$ cat src/rtl/hidden_cpu_driver.sv
// hidden_cpu_driver: stores a short program of 6-bit entries. On start, it
// replays the program onto an 8-bit CPU pin bus. The sequence is a CPU reset
// phase, then one CPU clock pulse per entry, and finally a capture of the
// CPU result bus.
// cpu_pins layout: [0] cpu clk, [1] cpu rst, [7:2] entry {reg1, reg0, opcode}.
module hidden_cpu_driver #(
   parameter int DEPTH = 16,
   parameter int HALF  = 2
) (
   input  logic                       clk,
   input  logic                       rst,
   input  logic                       wr_valid,
   input  logic [5:0]                 wr_data,
   output logic                       wr_ready,
   input  logic                       clear,
   input  logic                       start,
   output logic                       busy,
   output logic                       done,
   output logic [$clog2(DEPTH):0]     prog_count,
   output logic [7:0]                 cpu_pins,
   input  logic [7:0]                 cpu_out,
   output logic [7:0]                 result,
   output logic                       result_valid
);

   localparam int PW = $clog2(DEPTH);
   localparam int CW = PW + 1;
   localparam int HW = (HALF > 1) ? $clog2(HALF) : 1;
   localparam logic [CW-1:0] DEPTH_C = CW'(DEPTH);
   localparam logic [HW-1:0] LAST_C  = HW'(HALF - 1);

   typedef enum logic [2:0] {
      IDLE    = 3'd0,
      RST_CPU = 3'd1,
      SETUP   = 3'd2,
      CLK_HI  = 3'd3,
      CAPTURE = 3'd4
   } state_t;

   // Pin image for one program entry with the given CPU clock level
   // (CPU reset is always low while entries are being driven).
   function automatic logic [7:0] entry_pins(input logic [5:0] entry, input logic cpu_clk);
      entry_pins = {entry, 1'b0, cpu_clk};
   endfunction

   state_t          state_r, state_next_s;
   logic [HW-1:0]   cnt_r, cnt_next_s;
   logic [CW-1:0]   pc_r, pc_next_s, pc_inc_s;
   logic [CW-1:0]   count_r, count_next_s;
   logic [7:0]      pins_r, pins_next_s;
   logic [7:0]      result_r;
   logic            done_r, done_next_s;
   logic            rv_r, rv_next_s;
   logic            busy_r;
   logic            wr_ready_r;
   logic            wr_en_s;
   logic            capture_s;
   logic [5:0]      mem_r [DEPTH];

   assign wr_ready     = wr_ready_r;
   assign busy         = busy_r;
   assign done         = done_r;
   assign prog_count   = count_r;
   assign cpu_pins     = pins_r;
   assign result       = result_r;
   assign result_valid = rv_r;

   // Program store; contents survive clear and reset, only prog_count gates access.
   always_ff @(posedge clk) begin
      if (wr_en_s) begin
         mem_r[count_r[PW-1:0]] <= wr_data;
      end
   end

   // Next-state, next-output and write-accept decode. Output values are
   // computed from the next state so every output leaves a flop.
   always_comb begin
      state_next_s = state_r;
      cnt_next_s   = cnt_r;
      pc_next_s    = pc_r;
      count_next_s = count_r;
      pins_next_s  = 8'h00;
      done_next_s  = 1'b0;
      rv_next_s    = 1'b0;
      wr_en_s      = 1'b0;
      capture_s    = 1'b0;
      pc_inc_s     = pc_r + CW'(1);

      case (state_r)
         IDLE: begin
            if (clear) begin
               // clear beats both a write and a start in the same cycle
               count_next_s = {CW{1'b0}};
            end else begin
               if (wr_valid && (count_r < DEPTH_C)) begin
                  wr_en_s      = 1'b1;
                  count_next_s = count_r + CW'(1);
               end else begin
                  count_next_s = count_r;
               end
               // a write accepted alongside start is part of the run
               if (start) begin
                  if (count_next_s == {CW{1'b0}}) begin
                     done_next_s = 1'b1;
                  end else begin
                     state_next_s = RST_CPU;
                     cnt_next_s   = {HW{1'b0}};
                     pins_next_s  = 8'h02;
                  end
               end else begin
                  state_next_s = IDLE;
               end
            end
         end

         RST_CPU: begin
            pins_next_s = 8'h02;
            if (cnt_r == LAST_C) begin
               state_next_s = SETUP;
               cnt_next_s   = {HW{1'b0}};
               pc_next_s    = {CW{1'b0}};
               pins_next_s  = entry_pins(mem_r[0], 1'b0);
            end else begin
               cnt_next_s = cnt_r + HW'(1);
            end
         end

         SETUP: begin
            pins_next_s = entry_pins(mem_r[pc_r[PW-1:0]], 1'b0);
            if (cnt_r == LAST_C) begin
               state_next_s = CLK_HI;
               cnt_next_s   = {HW{1'b0}};
               pins_next_s  = entry_pins(mem_r[pc_r[PW-1:0]], 1'b1);
            end else begin
               cnt_next_s = cnt_r + HW'(1);
            end
         end

         CLK_HI: begin
            pins_next_s = entry_pins(mem_r[pc_r[PW-1:0]], 1'b1);
            if (cnt_r == LAST_C) begin
               cnt_next_s = {HW{1'b0}};
               pc_next_s  = pc_inc_s;
               if (pc_inc_s < count_r) begin
                  // fields only change here, while cpu clk falls back to 0
                  state_next_s = SETUP;
                  pins_next_s  = entry_pins(mem_r[pc_inc_s[PW-1:0]], 1'b0);
               end else begin
                  state_next_s = CAPTURE;
                  pins_next_s  = 8'h00;
                  done_next_s  = 1'b1;
                  rv_next_s    = 1'b1;
                  capture_s    = 1'b1;
               end
            end else begin
               cnt_next_s = cnt_r + HW'(1);
            end
         end

         CAPTURE: begin
            state_next_s = IDLE;
            pc_next_s    = {CW{1'b0}};
            pins_next_s  = 8'h00;
         end

         default: begin
            state_next_s = IDLE;
            cnt_next_s   = {HW{1'b0}};
            pc_next_s    = {CW{1'b0}};
            pins_next_s  = 8'h00;
         end
      endcase
   end

   // State, counters and registered outputs; reset aborts any run silently.
   always_ff @(posedge clk or posedge rst) begin
      if (rst) begin
         state_r    <= IDLE;
         cnt_r      <= {HW{1'b0}};
         pc_r       <= {CW{1'b0}};
         count_r    <= {CW{1'b0}};
         pins_r     <= 8'h00;
         result_r   <= 8'h00;
         done_r     <= 1'b0;
         rv_r       <= 1'b0;
         busy_r     <= 1'b0;
         wr_ready_r <= 1'b1;
      end else begin
         state_r    <= state_next_s;
         cnt_r      <= cnt_next_s;
         pc_r       <= pc_next_s;
         count_r    <= count_next_s;
         pins_r     <= pins_next_s;
         done_r     <= done_next_s;
         rv_r       <= rv_next_s;
         busy_r     <= (state_next_s != IDLE);
         wr_ready_r <= (state_next_s == IDLE) && (count_next_s < DEPTH_C);
         if (capture_s) begin
            result_r <= cpu_out;
         end else begin
            result_r <= result_r;
         end
      end
   end

endmodule

$ cat config.mk
export PLATFORM = asap7
export DESIGN_NAME = hidden_cpu_driver
export DESIGN_NICKNAME = d
export VERILOG_FILES = /design/src/rtl/hidden_cpu_driver.sv
export SDC_FILE = /design/constraint.sdc
export NUM_CORES = 1
export LEC_CHECK = 0
export BUFFER_PORTS_ARGS = -buffer_cell BUFx2_ASAP7_75t_R
export CORE_UTILIZATION = 60
export CORNER = TC
export CTS_CLUSTER_SIZE = 10
export DETAILED_ROUTE_END_ITERATION = 10
export HOLD_SLACK_MARGIN = 3.0
export PLACE_DENSITY_LB_ADDON = 0.2
export SYNTH_ARGS = -nofsm -noshare
export SYNTH_HDL_FRONTEND = slang
export SYNTH_SLANG_ARGS = --single-unit
$ cat constraint.sdc
# times in ps, capacitances in fF
create_clock -name clk -period 410 [get_ports clk]
set_input_delay 41 -clock clk [delete_from_list [all_inputs] [get_ports clk]]
set_output_delay 41 -clock clk [all_outputs]
set_load 1 [all_outputs]
==> results of run 1 <==
==> worst max path at each step <==
stage	start	end	slack, ps	depth (start not counted)
after global routing	pc_r[0]	result[6]	10	7
after detailed placement	pc_r[0]	result[7]	28	7
after global placement	pc_r[0]	result[1]	42	7
after CTS	pc_r[0]	result[6]	23	7
final	pc_r[2]	cpu_pins[2]	16	6
after floorplan	pc_r[1]	state_r[1]	74	10
==> critical path, cell delays in order, from the launching register on <==
cell,delay [ps]
DFFASRHQNx1,70
BUFx3,71
OA211x2,89
AO21x1,24
OA211x2,31
AO21x1,26
AO222x2,40
==> metrics by stage <==
stage | total power [W] | area [µm²] | utilization [%] | setup WS [ps]
floorplan | 0.00127 | 105 | - | 74.3
global placement | 0.00137 | 107 | 63.5 | 41.6
detailed placement | 0.00139 | 107 | 63.5 | 28.1
CTS | 0.00180 | 114 | 67.4 | 23.2
global route | 0.00186 | 114 | 67.4 | 9.52
finish | 0.00181 | 114 | 67.4 | 16.3
==> cells by family after synthesis <==
family	synth area share (%)
other	0.0423
XOR/XNOR	0.479
AO/OA/AOI/OAI	30.9
AND/OR/NAND/NOR	20.9
buffers and inverters	8.59
flip-flops	39.1
==> placed cells by master (no fill, tap or decap), drive strengths merged, types with 2 or more instances in the layout <==
| cell | synthesis | layout |
|---|---|---|
| AO222 | 7 | 7 |
| DFFASRHQN | 33 | 33 |
| AOI211 | 2 | 2 |
| OAI22 | 3 | 3 |
| AND4 | 14 | 14 |
| AND3 | 11 | 11 |
| NAND2 | 97 | 97 |
| OR2 | 12 | 12 |
| OR3 | 37 | 37 |
| INV | 89 | 97 |
| AOI21 | 9 | 9 |
| OA211 | 56 | 56 |
| OR4 | 3 | 3 |
| NOR2 | 52 | 52 |
| AO221 | 5 | 5 |
| AO32 | 13 | 13 |
| OA21 | 77 | 77 |
| AOI22 | 3 | 3 |
| OA222 | 4 | 4 |
| AO21 | 112 | 112 |
| AO22 | 3 | 3 |
| XNOR2 | 3 | 3 |
| BUF | 65 | 97 |
| DFFHQN | 96 | 96 |
| TIEHI | 1 | 33 |
| OAI21 | 4 | 4 |
| AND2 | 16 | 16 |
==> per-layer routing <==
| metal | vias to the layer above | GRT usage [%] |
|---|---|---|
| M7 | - | 0 |
| M6 | 0 | 0 |
| M5 | 2 | 2.04 |
| M4 | 57 | 3.81 |
| M3 | 646 | 25.2 |
| M2 | 4236 | 29.5 |
| M1 | 2953 | - |
==> registers in the layout, summed over array words and instances (netlist names) <==
name and flops:
mem_r 96, cpu_pins 8, result 8, pc_r 5
prog_count 5, state_r 2, busy 1, cnt_r 1
done 1, result_valid 1, wr_ready 1
==> report_power, final <==
group / internal (W) / total [W] / switching, W
Sequential: 0.000513 / 0.000577 / 0.0000642
Combinational: 0.000420 / 0.000812 / 0.000392
Clock: 0.000262 / 0.000424 / 0.000162
Total: 0.00119 / 0.00181 / 0.000618
==> area by class of cell <==
| type | instances | area (µm²) | area share [%] |
|---|---|---|---|
| sequential | 129 | 40.5 | 35.5 |
| clock buffer | 24 | 5.00 | 4.38 |
| inverter | 89 | 3.92 | 3.43 |
| multi-input combinational | 546 | 54.0 | 47.3 |
| clock inverter | 8 | 0.714 | 0.625 |
| timing repair buffer | 73 | 5.79 | 5.07 |
| tap | 96 | 2.80 | 2.45 |
| tie | 33 | 1.44 | 1.26 |
==> summary.txt, run 1 <==
Critical path
  • Startpoint types: flip-flop
  • Register-to-register setup slack: 16 ps
  • Critical path peak fanout: 71
  • Critical R2R Capture: cpu_pins[2]
  • Setup crit end kind: flip-flop
  • Req. time, crit path: 485 ps
  • Crit path kind: reg -> reg
  • FF-to-FF path depth: 6
  • CP arrival: 469 ps
  • R2R Path Start: pc_r[2]

Hold path
  • WHS Endpoint: mem_r[11][2]
  • Worst hold path cell count: 3
  • Min-Delay Path Class: in -> reg
  • Hold_sp: wr_data[2]

Routing
  • DRC viols: 0
  • Routed vias: 7894
  • M4 WL: 309 µm
  • Remaining antenna violation count: 0
  • Total Routed Length: 2350 µm
  • M2 wire length: 837 µm
  • M3 routed WL: 1160 µm
  • Vias/cell: 7.91
  • DRT iter0 DRCs: 245
  • Avg WL per Cell: 2.35 µm
  • First-pass iteration count of the detailed router: 5

Timing
  • Worst slew pin tran: 220 ps
  • Worst hold margin: 6.06 ps
  • Final setup viols: 0
  • Fin crit share: 96.0%
  • Crit path time final: 394 ps
  • Fmax: 2540 MHz
  • Final TNS setup: 0 ps
  • Final Skew: 8.85 ps
  • Slew Limit Fails: 0
  • RSZ-0062 raised after global routing: false
  • Worst slew margin: 31.3%
  • Final hold violation count: 0

Clock network
  • Num CTS Buffers: 17
  • CTS HTree Levels: 4
  • Postcts setup bufs: 0
  • Worst-case clock buffer depth: 2
  • CTS tree: done
  • CTS Root Cell: BUFx4
  • Cts hold-fix bufs: 14
  • PostCTS Resize Cnt: 0
  • Clk sinks: 129
  • Worst skew pair latency: 88 ps
  • Worst-path clk slew: 15 ps

Die
  • Ports: 44
  • Placeable Area: 169 µm²
  • Starting Density: 61.1%
  • Die ar.: 229 µm²
  • # rows: 48
  • Die H: 15.1 µm
  • Die width: 15.1 µm

Layout
  • Area growth from synthesis to layout: 10.4%
  • Fill cell count: 881
  • Fraction of layout cells with a size suffix above 1: 31.5%
  • Ant diodes: 0
  • Fin cells: 998
  • Final nets: 908

Logic synthesis
  • Largest cells by area after synthesis: DFFHQNx1 27%, DFFASRHQNx1 12%, AO21x1 9.5%, NAND2x1 8.2%, OA21x2 7.6%
  • Async SR Flop Fraction: 25.6%
  • Avg Synthesized Cell Area: 0.125 µm²
  • Syn Inst Count: 830
  • Synth top area share: 27.0%
  • Top-count cell post-synth: AO21x1
  • Most common library cells after synthesis: 112 x AO21x1, 97 x NAND2x1, 96 x DFFHQNx1
  • Mapped Area: 103 µm²
  • Post-synth top flop: DFFHQNx1
  • Yosys top cell by area: DFFHQNx1
  • Number of synthesis warnings: 1
  • Post-synthesis sequential area ratio: 39.1%
  • Netlist cell types: 35
  • Count of state elements after synthesis: 129

Run status
  • Status: finished clean

Flow run
  • Max Cap Viol: 0

Placement
  • Post-DP HPWL: 1670 µm
  • Number of port buffers: 43
  • GPL Wtd Cong: 0.612
  • Placed cell count: 952

Power and ir drop
  • Leak pwr: 104 nW
  • VDD IR max: 6.82 mV
  • Pwr per Cell Area: 15900 nW/µm²

GRT
  • Grt ovf: 0
  • First-pass GRT wire length: 3590 µm
  • Tot GR Track Use: 12.5%
  • Largest net degree at the start of global routing: 80
  • Vias in the first global route: 6973
No activity file was read; power rests on OpenSTA's default activity.
==> run 2: changes to the inputs <==
Settings changed: CORE_ASPECT_RATIO from default to 0.7.
==> summary.txt, run 2 (synthesized netlist as in run 1, its figures left out) <==
Routing
  • Avg WL per Cell: 2.48 µm
  • M3 routed WL: 1070 µm
  • DRC viols: 0
  • DRT iter0 DRCs: 254
  • Vias/cell: 8.28
  • M4 WL: 409 µm
  • Routed vias: 8162
  • M2 wire length: 917 µm
  • First-pass iteration count of the detailed router: 4
  • Total Routed Length: 2440 µm
  • Remaining antenna violation count: 0

Critical path
  • Worst path bufs/invs: 2
  • R2R Path Start: pc_r[2]
  • Critical path peak fanout: 72
  • Req. time, crit path: 475 ps
  • Critical path's slowest cell: OA211x2
  • FF-to-FF path depth: 8
  • Delay-heaviest family, CP: compound AO/OA/AOI/OAI gates
  • Cell Chain, Critical Path: BUFx6f > OA211x2 > AOI211x1 > OA222x2 > AOI211x1 > BUFx6f > NOR2x2 > OA21x2
  • Setup crit end kind: flip-flop
  • Crit path kind: reg -> reg
  • Register-to-register setup slack: 10 ps
  • CP peak stage delay: 72 ps
  • Startpoint types: flip-flop
  • CP arrival: 465 ps
  • Critical R2R Capture: result[6]

Timing
  • Slew Limit Fails: 0
  • Final setup viols: 0
  • RSZ-0062 raised after global routing: false
  • Final Skew: 7.19 ps
  • Fin crit share: 97.5%
  • Final hold violation count: 0
  • Final TNS setup: 0 ps
  • Crit path time final: 400 ps
  • Fmax: 2500 MHz
  • Worst slew margin: 56.2%
  • Worst slew pin tran: 140 ps
  • Worst hold margin: 5.72 ps

Flow run
  • Max Cap Viol: 0

Clock network
  • Worst skew pair latency: 87 ps
  • Num CTS Buffers: 17
  • CTS tree: done
  • Clk sinks: 129
  • CTS Root Cell: BUFx4
  • Worst-case clock buffer depth: 2
  • Worst-path clk slew: 18 ps
  • CTS HTree Levels: 4

Placement
  • Post-DP HPWL: 1760 µm
  • GPL Wtd Cong: 0.637
  • Number of port buffers: 43
  • Placed cell count: 938
  • Post-DP Area: 107 µm²

GRT
  • Largest net degree at the start of global routing: 73
  • Vias in the first global route: 7064
  • Grt ovf: 0
  • Tot GR Track Use: 12.9%
  • First-pass GRT wire length: 3710 µm

Hold path
  • WHS Endpoint: mem_r[5][1]
  • Hold_sp: wr_data[1]
  • Worst hold path cell count: 2
  • Min-Delay Path Class: in -> reg

Layout
  • Area growth from synthesis to layout: 10.1%
  • Most frequent cells in the layout: 112 x AO21x1, 97 x NAND2x1, 96 x DFFHQNx1, 87 x INVx1, 77 x OA21x2
  • Commonest non-fill, non-tap cell in the layout: AO21x1
  • Number of flip-flops in the largest register: 96
  • Final Cell Area: 114 µm²
  • Fill cell count: 848
  • Final nets: 912
  • Ant diodes: 0
  • Fin cells: 986
  • Fraction of layout cells with a size suffix above 1: 31.9%

Die
  • Placeable Area: 169 µm²
  • Starting Density: 61.2%
  • Die H: 13.0 µm
  • Ports: 44
  • Die ar.: 230 µm²
  • Die width: 17.7 µm
  • # rows: 40

Power and ir drop
  • Clk pwr share: 22.3%
  • Sequential power share: 32.1%
  • Leak pwr: 104 nW
  • Int Pwr: 0.00117 W
  • VDD IR max: 7.82 mV
  • Switching part of the total: 35.7%
  • Psw: 0.000647 W
  • Logic pwr share: 45.6%
  • Total power draw: 0.00181 W
  • Pwr per Cell Area: 15900 nW/µm²

Run status
  • Status: finished clean
-- run 2: cell types whose count changed in the layout (fill, tap and decap cells not counted), sizes merged --
cell / previous run / this run
INV: 97 / 99
BUF: 97 / 98
CKINVDC: 0 / 1
-- run 2: repair_timing --
| item | CTS | global route |
|---|---|---|
| endpoints found under the hold margin | 26 | 0 |
| setup buffers | 0 | 2 |
| gates resized for setup | 0 | 1 |
| endpoints found under the setup margin | 0 | 12 |
| hold buffers | 14 | 0 |
-- run 2: power by group through the flow --
stage	registers, W	logic (W)	clock network [W]
2_1_floorplan	0.000569	0.000704	0
4_1_cts	0.000582	0.000804	0.000406
3_3_place_gp	0.000591	0.000793	0
3_5_place_dp	0.000593	0.000799	0
5_1_grt	0.000588	0.000855	0.000417
6_report	0.000582	0.000828	0.000404
-- run 2: area by class of cell --
class                      instances  area (µm²)  area share (%)
multi-input combinational        546        54.1            47.5
clock inverter                    11        1.34            1.18
sequential                       129        40.5            35.5
clock buffer                      21        4.24            3.72
tie                               33        1.44            1.27
tap                               80        2.33            2.05
timing repair buffer              77        6.08            5.33
inverter                          89        3.92            3.44
-- run 2: how the worst max path moves through the flow --
| stage | start | to | slack, ps | cells past startpoint |
|---|---|---|---|---|
| CTS | pc_r[2] | result[6] | 18 | 7 |
| detailed placement | pc_r[2] | result[0] | 22 | 7 |
| global route | pc_r[2] | result[0] | 17 | 8 |
| global placement | pc_r[2] | result[3] | 28 | 7 |
| floorplan | pc_r[1] | state_r[1] | 74 | 10 |
| finish | pc_r[2] | result[6] | 10 | 8 |
-- run 2: routing by layer --
layer	GRT usage, %	vias to the layer above	part of all wire [%]
M3	23.2	765	44
M4	5.36	69	17
M2	32.5	4364	38
M1	-	2960	-
M5	2.16	4	1.6
M6	0	0	0.12
M7	0	-	0
-- run 2: worst register-to-register path: cells and delay by family (launching register included) --
kind                   cells  stage delay [ps]
AOI/OAI and AO/OA          5              206
buffers and inverters      2               78
DFF                        1               70
and+or+nand+nor            1               26
-- run 2: per-stage QoR --
stage	worst slack (ps)	utilization [%]
final	10.2	67.4
after global routing	17.4	67.4
after CTS	17.9	67.2
after detailed placement	22.4	63.3
after global placement	28.4	63.3
after floorplan	74.3	-
==> run 3: changes to the inputs <==
Settings changed: GPL_TIMING_DRIVEN from default to 0.
==> summary.txt, run 3 (synthesized netlist as in run 1, its figures left out) <==
Die
  • Placeable Area: 169 µm²
  • # rows: 40
  • Ports: 44
  • Die ar.: 230 µm²
  • Starting Density: 61.2%
  • Die H: 13.0 µm
  • Die width: 17.7 µm

Layout
  • Final nets: 961
  • Most frequent cells in the layout: 123 x BUFx2, 112 x AO21x1, 97 x NAND2x1, 96 x DFFHQNx1, 88 x INVx1
  • Fraction of layout cells with a size suffix above 1: 35.1%
  • Number of flip-flops in the largest register: 96
  • Final Util: 69.3%
  • Multi-input logic area: 54.0 µm²
  • Area growth from synthesis to layout: 13.2%
  • Ant diodes: 0
  • Reg area: 40.5 µm²
  • Commonest non-fill, non-tap cell in the layout: BUFx2
  • Fill cell count: 879
  • Final Cell Area: 117 µm²

Timing
  • Crit path time final: 375 ps
  • Final hold violation count: 0
  • Fmax: 2670 MHz
  • Worst slew margin: 9.78%
  • Final TNS setup: 0 ps
  • Setup ws final: 35.3 ps
  • Final setup viols: 0
  • Slew Limit Fails: 0
  • Final Skew: 6.08 ps
  • RSZ-0062 raised after global routing: false
  • Worst slew pin tran: 289 ps
  • Fin crit share: 91.4%

Placement
  • GPL Wtd Cong: 0.659
  • Number of port buffers: 43
  • Setup WS pre-CTS: 46.7 ps
  • Post-DP HPWL: 2010 µm
  • Post-DP Area: 110 µm²

Clock network
  • Num CTS Buffers: 17
  • Clk sinks: 129
  • Worst-path clk slew: 15 ps
  • Worst skew pair latency: 85 ps
  • Worst-case clock buffer depth: 2
  • CTS tree: done
  • Postcts setup bufs: 0
  • CTS Root Cell: BUFx4
  • CTS HTree Levels: 4

Routing
  • Remaining antenna violation count: 0
  • Routed vias: 8562
  • Total Routed Length: 2710 µm
  • DRC viols: 0
  • Avg WL per Cell: 2.62 µm
  • First-pass iteration count of the detailed router: 4
  • Vias/cell: 8.28
  • DRT iter0 DRCs: 299

Critical path
  • Startpoint types: flip-flop
  • Req. time, crit path: 480 ps
  • Critical path's slowest cell: DFFASRHQNx1
  • Crit path kind: reg -> reg
  • Setup crit end kind: flip-flop
  • Critical path peak fanout: 10
  • Cell Chain, Critical Path: AND3x1 > NAND2x1 > OR4x1 > OR3x1 > BUFx2 > NAND2x1 > OA21x2
  • CP arrival: 445 ps
  • Delay-heaviest family, CP: simple AND/OR/NAND/NOR gates
  • Cell mode on critical path: NAND2x1
  • CP peak stage delay: 82 ps
  • Worst path bufs/invs: 1

Power and ir drop
  • Pwr per Cell Area: 15800 nW/µm²
  • Leak pwr: 109 nW
  • VDD IR max: 8.46 mV
  • Total power draw: 0.00185 W

GRT
  • Vias in the first global route: 7514
  • First-pass GRT wire length: 4080 µm
  • Tot GR Track Use: 14.3%
  • Grt ovf: 0
  • Largest net degree at the start of global routing: 34

Run status
  • Status: finished clean

Hold path
  • Min-Delay Path Class: in -> reg

Flow run
  • Max Cap Viol: 0
[run 3: cell types whose count changed in the layout (fill, tap and decap cells not counted)]
| cell | previous run | this run |
|---|---|---|
| BUFx2 | 57 | 123 |
| BUFx3 | 17 | 1 |
| INVx6 | 6 | 1 |
| BUFx10 | 17 | 18 |
| BUFx24 | 1 | 2 |
| BUFx4f | 2 | 3 |
| CKINVDCx6p67 | 1 | 0 |
| INVx1 | 87 | 88 |
| NOR2x1 | 50 | 51 |
| NOR2x2 | 2 | 1 |
[run 3: through the flow]
step                hold slack (ps)  cells
floorplan                      47.1    862
global placement               51.9    985
detailed placement             52.5    985
CTS                            3.86   1034
global route                   3.58   1034
finish                         5.05   1034
[run 3: cell type report]
class                           instances  area share, %
Buffer                                 65           4.24
Clock buffer                           25           4.33
Clock inverter                          6          0.386
Inverter                               89           3.35
Multi-Input combinational cell        546           46.1
Sequential cell                       129           34.6
Tap cell                               80           1.99
Tie cell                               33           1.23
Timing Repair Buffer                   61           3.79
[run 3: where the power goes]
group / total (W) / switching (W) / leakage [nW] / internal (W)
clock network: 0.000418 / 0.000157 / 8.04 / 0.000261
logic: 0.000867 / 0.000430 / 74.2 / 0.000438
registers: 0.000568 / 0.0000549 / 26.3 / 0.000513
[run 3: what timing repair did]
item                                   4_1_cts  5_1_grt
endpoints found under the hold margin       40        0
hold buffers                                18        0
resized for setup                            0        0
[run 3: worst min-delay path, delay by kind of cell]
family                 cells  cell delay (ps)
AO/OA/AOI/OAI              1               23
buffers and inverters      2               38
[run 3: worst paths after layout]
path | startpoint | end | slack, ps | cells past startpoint
max in group asynchronous | rst | wr_ready | 271 | 2
worst min register to register | mem_r[11][2] | mem_r[11][2] | 52 | 1
worst max-delay path | state_r[0] | mem_r[14][2] | 35 | 7
min in group asynchronous | rst | result[2] | 28 | 2
worst max register to register | state_r[0] | mem_r[14][2] | 35 | 7
worst min-delay path | wr_data[3] | mem_r[13][3] | 5 | 3
[run 3: metal layers]
metal	GRT usage [%]	up-vias	routed length, µm
M1	-	3058	-
M2	33.4	4508	909
M3	27.0	880	1220
M4	6.75	112	511
M5	3.04	4	62
M6	0	0	4
M7	0	-	0
